## src/rtl/tube_hit_scheduler_if.sv

```systemverilog
// Readout and control bundle for the tube hit scheduler.
// The master side is the run controller plus downstream event buffer; the slave side is the scheduler.
interface tube_hit_scheduler_if #(
    parameter int N_TUBES  = 4,
    parameter int TS_WIDTH = 8
);
    localparam int CH_W = $clog2(N_TUBES);

    logic                enable;
    logic [N_TUBES-1:0]  tube_signal;
    logic [TS_WIDTH-1:0] counter;
    logic                hit_valid;
    logic                hit_ready;
    logic [CH_W-1:0]     hit_channel;
    logic [TS_WIDTH-1:0] hit_time;
    logic [N_TUBES-1:0]  overflow;
    logic                clear_overflow;

    modport master (
        output enable, tube_signal, hit_ready, clear_overflow,
        input  counter, hit_valid, hit_channel, hit_time, overflow
    );

    modport slave (
        input  enable, tube_signal, hit_ready, clear_overflow,
        output counter, hit_valid, hit_channel, hit_time, overflow
    );
endinterface

```

## src/rtl/tube_hit_scheduler.sv

```systemverilog
// Timestamps synchronized tube pulses into per-channel slots and drains them
// round-robin onto a single valid/ready readout port.
module tube_hit_scheduler #(
    parameter int N_TUBES  = 4,
    parameter int TS_WIDTH = 8
) (
    input  logic                 clk,
    input  logic                 rst,
    tube_hit_scheduler_if.slave  bus
);
    localparam int CH_W = $clog2(N_TUBES);

    typedef enum logic {
        ST_IDLE,
        ST_OFFER
    } state_t;

    state_t              state_q, state_d;
    logic [TS_WIDTH-1:0] counter_q, counter_d;
    logic [N_TUBES-1:0]  s1_q, s1_d, s2_q, s2_d, s3_q, s3_d;
    logic [N_TUBES-1:0]  pending_q, pending_d;
    logic [TS_WIDTH-1:0] slot_q [N_TUBES];
    logic [TS_WIDTH-1:0] slot_d [N_TUBES];
    logic [N_TUBES-1:0]  overflow_q, overflow_d;
    logic [CH_W-1:0]     ptr_q, ptr_d;
    logic                hit_valid_q, hit_valid_d;
    logic [CH_W-1:0]     hit_channel_q, hit_channel_d;
    logic [TS_WIDTH-1:0] hit_time_q, hit_time_d;

    logic [N_TUBES-1:0]  edge_det;
    logic [N_TUBES-1:0]  hs_mask;
    logic [N_TUBES-1:0]  lost;
    logic                handshake;
    logic                grant_found;
    logic [CH_W-1:0]     grant_ch;
    logic [CH_W-1:0]     cand;

    always_comb begin
        counter_d = bus.enable ? counter_q + 1'b1 : counter_q;
        s1_d      = bus.tube_signal;
        s2_d      = s1_q;
        s3_d      = s2_q;
        edge_det  = s2_q & ~s3_q;
    end

    // A hit landing on the channel that is completing its handshake this
    // cycle replaces the slot instead of counting as a collision.
    always_comb begin
        handshake = (state_q == ST_OFFER) && bus.hit_ready;
        hs_mask   = '0;
        if (handshake) hs_mask[hit_channel_q] = 1'b1;
        pending_d = pending_q;
        slot_d    = slot_q;
        lost      = '0;
        for (int i = 0; i < N_TUBES; i++) begin
            if (hs_mask[i]) pending_d[i] = 1'b0;
            if (edge_det[i] && bus.enable) begin
                if (pending_q[i] && !hs_mask[i]) begin
                    lost[i] = 1'b1;
                end else begin
                    slot_d[i]    = counter_q;
                    pending_d[i] = 1'b1;
                end
            end
        end
        overflow_d = (bus.clear_overflow ? '0 : overflow_q) | lost;
    end

    always_comb begin
        grant_found = 1'b0;
        grant_ch    = '0;
        cand        = '0;
        for (int off = 1; off <= N_TUBES; off++) begin
            cand = CH_W'((int'(ptr_q) + off) % N_TUBES);
            if (!grant_found && pending_q[cand]) begin
                grant_found = 1'b1;
                grant_ch    = cand;
            end
        end
    end

    always_comb begin
        state_d       = state_q;
        ptr_d         = ptr_q;
        hit_valid_d   = hit_valid_q;
        hit_channel_d = hit_channel_q;
        hit_time_d    = hit_time_q;
        case (state_q)
            ST_IDLE: begin
                hit_valid_d = 1'b0;
                if (grant_found) begin
                    hit_channel_d = grant_ch;
                    hit_time_d    = slot_q[grant_ch];
                    hit_valid_d   = 1'b1;
                    state_d       = ST_OFFER;
                end
            end
            ST_OFFER: begin
                if (handshake) begin
                    hit_valid_d = 1'b0;
                    ptr_d       = hit_channel_q;
                    state_d     = ST_IDLE;
                end
            end
            default: state_d = ST_IDLE;
        endcase
    end

    // Synchronizer flops reset high so a level held across reset is not a hit.
    always_ff @(posedge clk or posedge rst) begin
        if (rst) begin
            state_q       <= ST_IDLE;
            counter_q     <= '0;
            s1_q          <= '1;
            s2_q          <= '1;
            s3_q          <= '1;
            pending_q     <= '0;
            overflow_q    <= '0;
            ptr_q         <= CH_W'(N_TUBES - 1);
            hit_valid_q   <= 1'b0;
            hit_channel_q <= '0;
            hit_time_q    <= '0;
            for (int i = 0; i < N_TUBES; i++) slot_q[i] <= '0;
        end else begin
            state_q       <= state_d;
            counter_q     <= counter_d;
            s1_q          <= s1_d;
            s2_q          <= s2_d;
            s3_q          <= s3_d;
            pending_q     <= pending_d;
            overflow_q    <= overflow_d;
            ptr_q         <= ptr_d;
            hit_valid_q   <= hit_valid_d;
            hit_channel_q <= hit_channel_d;
            hit_time_q    <= hit_time_d;
            for (int i = 0; i < N_TUBES; i++) slot_q[i] <= slot_d[i];
        end
    end

    assign bus.counter     = counter_q;
    assign bus.hit_valid   = hit_valid_q;
    assign bus.hit_channel = hit_channel_q;
    assign bus.hit_time    = hit_time_q;
    assign bus.overflow    = overflow_q;
endmodule

```

## src/flat_wrapper.sv

```systemverilog
// flat-port wrapper written by rule: the top's interface ports become plain ports
module tube_hit_scheduler_flat 
#(
    parameter int N_TUBES  = 4,
    parameter int TS_WIDTH = 8
)
  (clk, rst, bus_enable, bus_tube_signal, bus_hit_ready, bus_clear_overflow, bus_counter, bus_hit_valid, bus_hit_channel, bus_hit_time, bus_overflow);
  tube_hit_scheduler_if #(.N_TUBES(N_TUBES), .TS_WIDTH(TS_WIDTH)) bus_i ();
  input  logic clk;
  input  logic rst;
  input wire logic [$bits(bus_i.enable)-1:0] bus_enable;
  input wire logic [$bits(bus_i.tube_signal)-1:0] bus_tube_signal;
  input wire logic [$bits(bus_i.hit_ready)-1:0] bus_hit_ready;
  input wire logic [$bits(bus_i.clear_overflow)-1:0] bus_clear_overflow;
  output wire logic [$bits(bus_i.counter)-1:0] bus_counter;
  output wire logic [$bits(bus_i.hit_valid)-1:0] bus_hit_valid;
  output wire logic [$bits(bus_i.hit_channel)-1:0] bus_hit_channel;
  output wire logic [$bits(bus_i.hit_time)-1:0] bus_hit_time;
  output wire logic [$bits(bus_i.overflow)-1:0] bus_overflow;
  assign bus_i.enable = bus_enable;
  assign bus_i.tube_signal = bus_tube_signal;
  assign bus_i.hit_ready = bus_hit_ready;
  assign bus_i.clear_overflow = bus_clear_overflow;
  assign bus_counter = bus_i.counter;
  assign bus_hit_valid = bus_i.hit_valid;
  assign bus_hit_channel = bus_i.hit_channel;
  assign bus_hit_time = bus_i.hit_time;
  assign bus_overflow = bus_i.overflow;
  tube_hit_scheduler #(.N_TUBES(N_TUBES), .TS_WIDTH(TS_WIDTH)) u_core (.clk(clk), .rst(rst), .bus(bus_i));
endmodule
```

## config.mk

```make
export PLATFORM = ihp-sg13g2
export DESIGN_NAME = tube_hit_scheduler_flat
export DESIGN_NICKNAME = d
export VERILOG_FILES = /design/src/rtl/tube_hit_scheduler_if.sv /design/src/rtl/tube_hit_scheduler.sv /design/src/flat_wrapper.sv
export SDC_FILE = /design/constraint.sdc
export NUM_CORES = 1
export LEC_CHECK = 0
export BUFFER_PORTS_ARGS = -buffer_cell sg13g2_buf_2
export CAP_MARGIN = 0
export CORE_ASPECT_RATIO = 1.5
export CORE_MARGIN = 24
export CORE_UTILIZATION = 45
export CTS_CLUSTER_SIZE = 6
export DETAILED_ROUTE_END_ITERATION = 10
export PLACE_DENSITY = 0.65
export SLEW_MARGIN = 20
export SYNTH_ARGS = -nofsm -noshare
export SYNTH_HDL_FRONTEND = slang
export SYNTH_SLANG_ARGS = --single-unit
```

## constraint.sdc

```tcl
create_clock -name clk -period 2 [get_ports clk]
set_input_delay 0.1 -clock clk [delete_from_list [all_inputs] [get_ports clk]]
set_output_delay 0.1 -clock clk [all_outputs]
set_load 0.1 [all_outputs]
```

==> results by group, run 1 <==
Outcome
  – Status: finished with violations
  – Failing checks: fanout limit

Floorplanning
  – Initial core utilization: 46.4%
  – Die height: 192 microns
  – Core ar.: 13400 sq um
  – IO Count: 32
  – Tapcells: 0
  – Chip width: 144 microns
  – Die Area: 27600 sq um
  – Row count: 37

Pwr
  – Combinational power share: 26.1%
  – Psw: 1.88 mW
  – Clk pwr share: 27.4%
  – VDD IR max: 5.76 mV
  – Leakage: 427 nW
  – Sequential power share: 46.5%
  – Sw frac: 30.4%
  – Internal power: 4.32 mW
  – Power Dens Cells: 840 nW/um^2

STA
  – Min Hold Slack: 0.00946 ns
  – Final Hold Vio Count: 0
  – Slew margin rel.: 80.9%
  – TNS Setup: 0 ns
  – Achievable Freq: 0.719 GHz
  – Unrepaired setup endpoints after global routing: false
  – Setup-failing EPs final: 0
  – Final Worst Setup Slack: 0.610 ns
  – Final period util: 69.5%
  – Worst Tran Pin Value: 0.480 ns
  – Pins over their fanout limit: 1
  – Max Slew Vio Count: 0
  – Crit path time final: 1.39 ns
  – Clock skew: 0.0112 ns

Global route
  – Vias in the first global route: 2586
  – Initial antenna violation count: 0
  – Largest net degree at the start of global routing: 17
  – Total gr overflow: 0
  – Total GRT Usage: 5.89%
  – First-pass GRT wire length: 17400 microns

Logic synthesis
  – YS warnings: 1
  – Synth unique cells: 27
  – Sequential share of the synthesized area: 58.5%
  – Post-synthesis mux area share: 8.78%
  – Post-Syn Area: 6200 sq um
  – Mapped Cells: 320
  – Largest family of logic cells by synthesized area: simple AND/OR/NAND/NOR gates
  – Net Count, Synth: 329
  – Mean Syn Cell Area: 19.4 sq um
  – Xor and xnor area share after synthesis: 1.87%
  – Register bit total from synthesis: 74
  – Simple logic cell fraction of the synthesized area: 18.4%
  – Complex-gate fraction of the synthesized area: 8.52%

Final layout
  – Antenna cells: 0
  – Most frequent cells in the layout: dfrbpq_1, o21ai_1, buf_2, buf_1, mux2_1
  – Filler cells: 706
  – Fin util: 55.3%
  – Final Net Count: 398
  – Layout area overhead: 19.1%
  – Share of cells above drive strength 1: 13.2%
  – Leading cell type in the layout, fill and taps excluded: dfrbpq_1

Drt
  – DR iter-0 viols: 159
  – Via/cell ratio: 6.56
  – Total wire length: 11200 microns
  – Antenna viol nets, final: 0
  – First-pass DRT Iterations: 4
  – Total number of vias: 2577
  – Routed wire per std cell: 28.4 microns
  – Residual DRC count: 0

Setup path
  – CP max FO: 8
  – CP startpoint kind: flip-flop
  – WP data arrival: 1.56 ns
  – CP Class: reg -> reg
  – CP endpoint kind: flip-flop
  – Critical path required time: 2.17 ns
  – Worst Reg-to-Reg Cells: 4

Clock tree
  – H-tree depth: 4
  – CTS max path bufs: 2
  – CTS Buf Count: 17
  – # hold bufs at CTS: 4
  – Clock Sinks: 74
  – Post-CTS Setup Inserts: 0
  – Clock root buffer: buf_8
  – TritonCTS clock tree: done
  – Resize count post-CTS: 0
  – Clk slew on worst S/H paths: 0.03 ns
  – Skew-Pair Late Insertion Delay: 0.30 ns

Hold path
  – Hold Path Cell Cnt: 2
  – Hold Path Class: in -> reg

Placement
  – Detailed Place HPWL: 8530 microns
  – Pre-CTS WS: 0.621 ns
  – IO Port Bufs: 31
  – Final Wtd Congestion: 0.470

Flow run
  – Max-cap violations: 0
## cell type report
cell class	instances	area (sq um)	area share (%)
flip-flops and latches	74	3630	49.1
inverters	11	59.9	0.811
repair buffers	68	588	7.96
multi-input cells	217	2330	31.5
clock buffers	17	749	10.1
clock inverters	6	32.7	0.442
## cell usage after synthesis
cell type / count / share of area [%]
dfrbpq_1: 74 / 58
o21ai_1: 44 / 6.4
mux2_1: 30 / 8.8
nand2_1: 27 / 3.2
nand3_1: 19 / 2.8
nand4_1: 17 / 3.0
and2_1: 12 / 1.8
buf_1: 11 / 1.3
inv_1: 11 / 0.97
a21oi_1: 10 / 1.5
nor2b_1: 10 / 1.5
or3_1: 10 / 2.0
nand2b_1: 8 / 1.2
nor2_1: 6 / 0.70
buf_4: 5 / 1.2
or2_1: 5 / 0.73
xnor2_1: 5 / 1.2
nand3b_1: 4 / 0.82
xor2_1: 3 / 0.70
nor2b_2: 2 / 0.41
a21o_1: 1 / 0.20
a221oi_1: 1 / 0.23
a22oi_1: 1 / 0.18
buf_2: 1 / 0.15
buf_8: 1 / 0.38
nor2_2: 1 / 0.18
nor4_1: 1 / 0.18
## routing by layer
layer / vias up / GRT usage [%] / wire (microns)
Metal1: 1320 / - / -
Metal2: 1158 / 16.3 / 6130
Metal3: 97 / 8.06 / 4330
Metal4: 2 / 0.150 / 703
Metal5: - / 0 / 5
## flip-flops by register name, indices dropped and copies added, names as in the netlist
register and count:
u_core.slot_q 32, u_core.bus.hit_valid 1, u_core.s1_q 4, u_core.pending_q 4, u_core.bus.hit_time 8, u_core.ptr_q 2
u_core.state_q 1, u_core.s3_q 4, u_core.s2_q 4, u_core.bus.overflow 4, u_core.bus.counter 8, u_core.bus.hit_channel 2
## power by group through the flow
stage          Combinational, mW  Clock [mW]  Sequential [mW]
2_1_floorplan              0.845           0             3.31
3_3_place_gp                1.59           0             2.89
3_5_place_dp                1.61           0             2.90
4_1_cts                     1.63        1.72             2.89
5_1_grt                     1.75        1.77             2.94
6_report                    1.62        1.70             2.88
## metrics by stage
step                      power [mW]  instance area (sq um)  instances
after global routing            6.46                   7380        393
after CTS                       6.24                   7380        393
final                           6.20                   7380        393
after detailed placement        4.51                   6540        366
after global placement          4.48                   6540        366
after floorplan                 4.15                   6200        320
## critical path, cell delays in order (launching register included)
cell	delay [ns]
dfrbpq_1	0.22
nand3_1	0.14
o21ai_1	0.19
nor2b_1	0.45
mux2_1	0.26
## worst paths after layout
check                          startpoint               endpoint  slack, ns
setup / recovery           u_core.state_q       u_core.slot_q[3]       0.61
hold / removal                 bus_enable  u_core.bus.counter[0]      0.009
setup reg to reg           u_core.state_q       u_core.slot_q[3]       0.61
hold reg to reg            u_core.s1_q[3]         u_core.s2_q[3]       0.19
max in group asynchronous             rst       u_core.slot_q[2]       1.33
min in group asynchronous             rst  u_core.bus.counter[0]       0.12
## cells by family after synthesis
group	after synthesis
AOI/OAI and AO/OA	57
xor gates and xnor gates	8
buffers and inverters	29
DFF	74
muxes	30
and+or+nand+nor	122
No activity file was read; power rests on OpenSTA's default activity.
==> run 2: changes to the inputs <==
--- a/config.mk
+++ b/config.mk
@@ -5,6 +5,7 @@
 export SDC_FILE = /design/constraint.sdc
 export NUM_CORES = 1
 export LEC_CHECK = 0
+export ABC_AREA = 1
 export BUFFER_PORTS_ARGS = -buffer_cell sg13g2_buf_2
 export CAP_MARGIN = 0
 export CORE_ASPECT_RATIO = 1.5
@@ -12,7 +13,7 @@
 export CORE_UTILIZATION = 45
 export CTS_CLUSTER_SIZE = 6
 export DETAILED_ROUTE_END_ITERATION = 10
-export PLACE_DENSITY = 0.65
+export PLACE_DENSITY = 0.68
 export SLEW_MARGIN = 20
 export SYNTH_ARGS = -nofsm -noshare
 export SYNTH_HDL_FRONTEND = slang
==> constraint.sdc (replaced) <==
create_clock -name clk -period 1.2 [get_ports clk]
set_input_delay 0.06 -clock clk [delete_from_list [all_inputs] [get_ports clk]]
set_output_delay 0.06 -clock clk [all_outputs]
set_load 0.1 [all_outputs]
==> run 2 against run 1 <==
  * The run ends with fanout limit, setup timing unresolved
  * Count of clock-buffer cells in the layout is 8 higher
  * Non-clock buffer count is 36 higher
  * Maximum frequency is 10% higher
  * Highest routed layer is now Metal4
  * Largest cell class unchanged
  * Critical endpoint is now u_core.bus.hit_time[0]
==> results by group, run 2 <==
Drt
  – Total number of vias: 2761 (+7.1%)
  – Residual DRC count: 0 (unchanged)
  – Antenna viol nets, final: 0 (unchanged)
  – First-pass DRT Iterations: 4 (unchanged)
  – Routed Metal2 length: 6410 microns (+4.6%)
  – Total wire length: 10800 microns (-3.3%)
  – DR iter-0 viols: 143 (-10%)
  – Via/cell ratio: 5.48 (-16%)
  – Routed wire per std cell: 21.4 microns (-25%)
  – Routed length on Metal3: 4090 microns (-5.6%)
  – Metal4 wire length: 300 microns (-57%)

Clock tree
  – CTS max path bufs: 2 (unchanged)
  – Clock root buffer: buf_8
  – CTS Buf Count: 17 (unchanged)
  – Skew-Pair Late Insertion Delay: 0.29 ns (about the same)
  – Clock Sinks: 74 (unchanged)
  – TritonCTS clock tree: done
  – Clk slew on worst S/H paths: 0.03 ns (about the same)
  – H-tree depth: 4 (unchanged)

Final layout
  – Most frequent cells in the layout: nand2_1, dfrbpq_1, inv_1, o21ai_1
  – Most flop-heavy register: u_core.slot_q
  – Antenna cells: 0 (unchanged)
  – Storage cell area: 3640 sq um (+0.30%)
  – Filler cells: 709 (+0.42%)
  – Multi-input logic area: 2200 sq um (-5.3%)
  – Final Net Count: 501 (+26%)
  – Layout area overhead: 28.6%
  – Final Cell Area: 8030 sq um (+8.7%)
  – Leading cell type in the layout, fill and taps excluded: nand2_1
  – Share of cells above drive strength 1: 24.0% (+11 points)
  – Max reg flops: 32 (unchanged)

STA
  – Slew margin rel.: 90.9% (+10 points)
  – Pins over their fanout limit: 1 (unchanged)
  – Max Slew Vio Count: 0 (unchanged)
  – Final Worst Setup Slack: -0.0623 ns (-0.672 ns)
  – Final period util: 105% (+36 points)
  – Crit path time final: 1.26 ns (-0.128 ns)
  – Setup-failing EPs final: 8 (+8)
  – Clock skew: 0.00689 ns (-0.00434 ns)
  – Achievable Freq: 0.792 GHz (+10%)
  – TNS Setup: -0.456 ns (-0.456 ns)
  – Final Hold Vio Count: 0 (unchanged)
  – Worst Tran Pin Value: 0.228 ns (-0.252 ns)
  – Unrepaired setup endpoints after global routing: true

Logic synthesis
  – Net Count, Synth: 388 (+18%)
  – Synth unique cells: 26 (-3.7%)
  – Top post-synthesis cells by area: dfrbpq_1, nand2_1, o21ai_1
  – Largest area contributor in the netlist: dfrbpq_1
  – Sequential share of the synthesized area: 58.1% (-0.43 points)
  – YS warnings: 1 (unchanged)
  – Top-count cell post-synth: nand2_1
  – Mapped Cells: 379 (+18%)
  – Register bit total from synthesis: 74 (unchanged)
  – Top_reg_cell synth: dfrbpq_1
  – Post-Syn Area: 6240 sq um (+0.73%)
  – Post-synth top area share: 58.1% (-0.43 points)
  – Most instantiated cells after synthesis: nand2_1, dfrbpq_1, o21ai_1
  – Mean Syn Cell Area: 16.5 sq um (-15%)

Placement
  – Detailed Place HPWL: 8070 microns (-5.3%)
  – IO Port Bufs: 31 (unchanged)
  – Post-DP Area: 6920 sq um (+5.8%)
  – Final Wtd Congestion: 0.475 (+1.1%)
  – Pre-CTS WS: -0.166 ns (-0.787 ns)

Global route
  – Vias in the first global route: 2795 (+8.1%)
  – Largest net degree at the start of global routing: 17 (unchanged)
  – Total gr overflow: 0 (unchanged)
  – Initial antenna violation count: 0 (unchanged)
  – First-pass GRT wire length: 17400 microns (-0.37%)
  – Total GRT Usage: 5.53% (-0.37 points)

Setup path
  – WP buf/inv: 4 (+4)
  – CP max FO: 8 (unchanged)
  – CP Class: reg -> reg
  – CP endpoint kind: flip-flop
  – Delay-heaviest family, CP: simple AND/OR/NAND/NOR gates
  – Slowest cell on the critical path: dfrbpq_2
  – Critical path required time: 1.37 ns (-0.80 ns)
  – Biggest cell delay along the critical path: 0.21 ns (-0.24 ns)
  – Crit-path cells: inv_4, buf_2, nand2b_1, nand2_1, nand2_2, nand3_1, nand3_1, buf_4, nand2_2, buf_8, o21ai_1, nand2_1, nand3_1
  – WP data arrival: 1.43 ns (-0.13 ns)
  – Cell mode on critical path: nand3_1
  – CP startpoint kind: flip-flop

Pwr
  – Tot Pwr: 12.8 mW (+110%)
  – Power Dens Cells: 1600 nW/um^2 (+90%)
  – VDD IR max: 8.78 mV (+52%)
  – Leakage: 397 nW (-7.2%)

Floorplanning
  – Initial core utilization: 46.5% (+0.11 points)
  – Core ar.: 13400 sq um (+0.50%)
  – Tapcells: 0 (unchanged)
  – Chip width: 144 microns (+0.24%)
  – Die Area: 27700 sq um (+0.52%)
  – Row count: 37 (unchanged)
  – Die height: 192 microns (+0.27%)
  – IO Count: 32 (unchanged)

Flow run
  – Max-cap violations: 0 (unchanged)

Outcome
  – Status: finished with violations
  – Failing checks: fanout limit, setup timing

Hold path
  – Hold Path Class: in -> async
==> run 2: cell count changes after synthesis, sizes merged, moves of 6 or more <==
cell,previous run,this run
nor2b,12,1
buf,18,10
mux2,30,0
a21oi,10,4
inv,11,50
or3,10,0
and2,12,1
nand2,27,116
nand4,17,0
nand3,19,33
==> run 2: layer usage <==
layer	vias to the layer above	global-route usage [%]	part of all wire, %
Metal5	-	0	0
Metal2	1202	15.6	59
Metal1	1502	-	-
Metal3	57	7.56	38
Metal4	0	0.0499	2.8
==> run 2: worst register-to-register path: cells and delay by family, from the launching register on <==
kind / cells / stage delay, ns
DFF: 1 / 0.21
buffers and inverters: 4 / 0.33
AOI/OAI and AO/OA: 1 / 0.10
and+or+nand+nor: 8 / 0.50
==> run 2: cell families (layout without fill, tap and decap cells) <==
logic type             after synthesis  in the layout  synth area share (%)
AND/OR/NAND/NOR                    182            182                  24.7
XOR/XNOR                            10             10                  2.32
buffers and inverters               60            185                  7.03
AO/OA/AOI/OAI                       53             53                  7.85
flip-flops                          74             74                  58.1
==> run 2: metrics by stage <==
step,hold WS (ns),cells,util [%]
2_1_floorplan,0.111,379,-
3_3_place_gp,0.169,457,51.5
3_5_place_dp,0.171,457,51.5
4_1_cts,0.00983,501,59.2
5_1_grt,0.0131,504,59.8
6_report,0.0189,504,59.8
==> run 2: layout make-up <==
class	count	share of cell area, %
multi-input combinational	245	27.5
timing repair buffer	104	13.1
clock buffer	25	10.1
sequential	74	45.3
inverter	50	3.64
clock inverter	6	0.407
==> run 2: report_power, final <==
part	switching [mW]	internal, mW
clock network	0.821	2.08
registers	0.373	4.67
logic	3.15	1.73
==> run 2: final timing paths <==
| kind | end | slack, ns | cells past startpoint | from |
|---|---|---|---|---|
| max | u_core.bus.hit_time[0] | -0.06 | 13 | u_core.ptr_q[0] |
| min | u_core.s1_q[1] | 0.02 | 2 | rst |
| max reg2reg | u_core.bus.hit_time[0] | -0.06 | 13 | u_core.ptr_q[0] |
| min reg2reg | u_core.s2_q[1] | 0.19 | 0 | u_core.s1_q[1] |
| max in group asynchronous | u_core.slot_q[30] | 0.73 | 4 | rst |
| min in group clk | u_core.s2_q[1] | 0.19 | 0 | u_core.s1_q[1] |
==> run 2: repair_timing <==
| item | 4_1_cts | 5_1_grt |
|---|---|---|
| gates resized for setup | 7 | 13 |
| endpoints found under the setup margin | 10 | 31 |
| hold buffers | 7 | 0 |
| setup buffers | 6 | 3 |
| pin swaps | 4 | 10 |
| endpoints found under the hold margin | 11 | 0 |
==> run 3: changes to the inputs <==
--- a/config.mk
+++ b/config.mk
@@ -5,7 +5,7 @@
 export SDC_FILE = /design/constraint.sdc
 export NUM_CORES = 1
 export LEC_CHECK = 0
-export ABC_AREA = 1
+export ABC_AREA = 0
 export BUFFER_PORTS_ARGS = -buffer_cell sg13g2_buf_2
 export CAP_MARGIN = 0
 export CORE_ASPECT_RATIO = 1.5
==> run 3 against run 2 <==
  * Sequential share of layout area rose by 1.0 points
  * Largest cell class unchanged
  * Core utilization fell by 0.91 points
  * Register-to-register slack improved by 0.08 ns
  * Critical path depth down 6
  * Clock power barely moved
  * Non-clock buffer count down 4
  * First-iteration DRC count unchanged
  * Worst hold slack improved by 0.024 ns
  * Maximum frequency grew 6.3%
  * The run ends with fanout limit unresolved
  * Clock skew rose by 0.0020 ns
==> results by group, run 3 (synthesis results as in run 1) <==
Outcome
  – Status: finished with violations
  – Failing checks: fanout limit

Setup path
  – CP Class: reg -> reg
  – Critical path required time: 1.35 ns (-0.02 ns)
  – CP endpoint: u_core.bus.hit_time[0]
  – WP data arrival: 1.34 ns (-0.09 ns)
  – R2R Setup Slk: 0.01 ns (+0.08 ns)
  – CP startpoint kind: flip-flop
  – RR Startpoint: u_core.pending_q[1]
  – CP max FO: 7 (-1)
  – Worst Reg-to-Reg Cells: 7 (-6)
  – Worst setup path startpoint: u_core.pending_q[1]
  – CP endpoint kind: flip-flop
  – R2R Path End: u_core.bus.hit_time[0]

Clock tree
  – Clock root buffer: buf_8
  – H-tree depth: 4 (unchanged)
  – Clock Sinks: 74 (unchanged)
  – TritonCTS clock tree: done
  – CTS Buf Count: 17 (unchanged)
  – Skew-Pair Late Insertion Delay: 0.29 ns (about the same)
  – Clk slew on worst S/H paths: 0.03 ns (about the same)
  – CTS max path bufs: 2 (unchanged)

Global route
  – Initial antenna violation count: 0 (unchanged)
  – Total GRT Usage: 5.84% (+0.31 points)
  – Total gr overflow: 0 (unchanged)
  – Largest net degree at the start of global routing: 17 (unchanged)
  – First-pass GRT wire length: 17300 microns (about the same)
  – Vias in the first global route: 2527 (-9.6%)

Drt
  – Via/cell ratio: 6.05 (+10%)
  – DR iter-0 viols: 143 (unchanged)
  – First-pass DRT Iterations: 4 (unchanged)
  – Total number of vias: 2627 (-4.9%)
  – Residual DRC count: 0 (unchanged)
  – Routed wire per std cell: 26.4 microns (+23%)
  – Antenna viol nets, final: 0 (unchanged)
  – Total wire length: 11500 microns (+6.2%)

Final layout
  – Leading cell type in the layout, fill and taps excluded: dfrbpq_1
  – Share of cells above drive strength 1: 19.8% (-4.2 points)
  – Final Net Count: 430 (-14%)
  – Storage cell area: 3640 sq um (+0.20%)
  – Multi-input logic area: 2340 sq um (+6.3%)
  – Most frequent cells in the layout: dfrbpq_1, buf_1, o21ai_1, buf_2, mux2_1
  – Antenna cells: 0 (unchanged)
  – Layout area overhead: 26.9%
  – Cell Count, Final, Fillers Out: 434 (-14%)
  – Max reg flops: 32 (unchanged)
  – Most flop-heavy register: u_core.slot_q
  – Filler cells: 683 (-3.7%)
  – Final Cell Area: 7870 sq um (-2.0%)

Floorplanning
  – Die Area: 27600 sq um (-0.52%)
  – Die height: 192 microns (-0.27%)
  – Tapcells: 0 (unchanged)
  – Core ar.: 13400 sq um (-0.50%)
  – Initial core utilization: 46.4% (-0.11 points)
  – IO Count: 32 (unchanged)
  – Chip width: 144 microns (-0.24%)
  – Row count: 37 (unchanged)

STA
  – Clock skew: 0.00891 ns (+0.00202 ns)
  – Max Slew Vio Count: 0 (unchanged)
  – Worst Tran Pin Value: 0.332 ns (+0.105 ns)
  – Final Worst Setup Slack: 0.0128 ns (+0.0751 ns)
  – Crit path time final: 1.19 ns (-0.0751 ns)
  – Final period util: 98.9% (-6.3 points)
  – Setup-failing EPs final: 0 (-8)
  – Final Hold Vio Count: 0 (unchanged)
  – TNS Setup: 0 ns (+0.456 ns)
  – Slew margin rel.: 86.7% (-4.2 points)
  – Pins over their fanout limit: 1 (unchanged)
  – Min Hold Slack: 0.0427 ns (+0.0238 ns)
  – Achievable Freq: 0.842 GHz (+6.3%)

Pwr
  – Leakage: 406 nW (+2.2%)
  – VDD IR max: 11.6 mV (+32%)
  – Power Dens Cells: 1380 nW/um^2 (-14%)

Placement
  – Placed cells: 385 (-16%)
  – IO Port Bufs: 31 (unchanged)
  – Final Wtd Congestion: 0.458 (-3.6%)
  – Pre-CTS WS: -0.0194 ns (+0.146 ns)
  – Detailed Place HPWL: 8520 microns (+5.6%)
  – Post-DP Area: 6790 sq um (-1.8%)

Hold path
  – Hold Path Class: in -> async

Flow run
  – Max-cap violations: 0 (unchanged)
==> run 3: cell types whose count changed in the layout (fill, tap and decap cells not counted), moves of 9 or more <==
cell and delta:
nor2b_1 +9, and2_1 +10, nand2_1 -69, or3_1 +10, mux2_1 +30, nand2_2 -20
nand4_1 +17, inv_1 -34, nand3_1 -14
==> run 3: layout make-up <==
| type | count | area share (%) |
|---|---|---|
| Clock buffer | 26 | 10.4 |
| Clock inverter | 6 | 0.415 |
| Inverter | 11 | 0.807 |
| Multi-Input combinational cell | 217 | 29.8 |
| Sequential cell | 74 | 46.3 |
| Timing Repair Buffer | 100 | 12.3 |
==> run 3: metal layers <==
layer	up-vias	global-route usage (%)	wire (microns)
Metal1	1395	-	-
Metal2	1172	16.2	6650
Metal3	60	8.03	4380
Metal4	0	0	441
Metal5	-	0	0
==> run 3: worst min path at each step <==
stage                             startpoint                     to  cells after the start
after floorplan           bus_tube_signal[0]         u_core.s1_q[0]                      1
after global placement    bus_tube_signal[2]         u_core.s1_q[2]                      2
after detailed placement  bus_tube_signal[3]         u_core.s1_q[3]                      2
after CTS                                rst  u_core.bus.counter[1]                      2
after global routing                     rst  u_core.bus.counter[1]                      2
final                                    rst  u_core.bus.counter[1]                      2
==> run 3: stage by stage <==
step                power (mW)  utilization (%)
global route              11.3             58.9
detailed placement        7.76             50.8
finish                    10.8             58.9
CTS                       10.7             58.0
floorplan                 6.93                -
global placement          7.69             50.8
==> run 3: report_power, final <==
| part | switching [mW] | internal (mW) |
|---|---|---|
| clock | 0.818 | 2.09 |
| sequential | 0.456 | 4.38 |
| combinational | 1.96 | 1.12 |
==> run 3: what timing repair did <==
action | CTS | global route
gates resized for setup | 2 | 13
hold endpoints to repair | 9 | 0
setup buffers | 0 | 11
hold buffers | 6 | 0
setup endpoints to repair | 6 | 12
pin swaps | 0 | 5
==> run 3: critical path, stage by stage, from the launching register on <==
cell and delay, ns:
dfrbpq_2 0.20, and2_2 0.10, or3_1 0.17, a22oi_1 0.17, buf_8 0.13, buf_2 0.08
or3_1 0.09, nand4_1 0.11
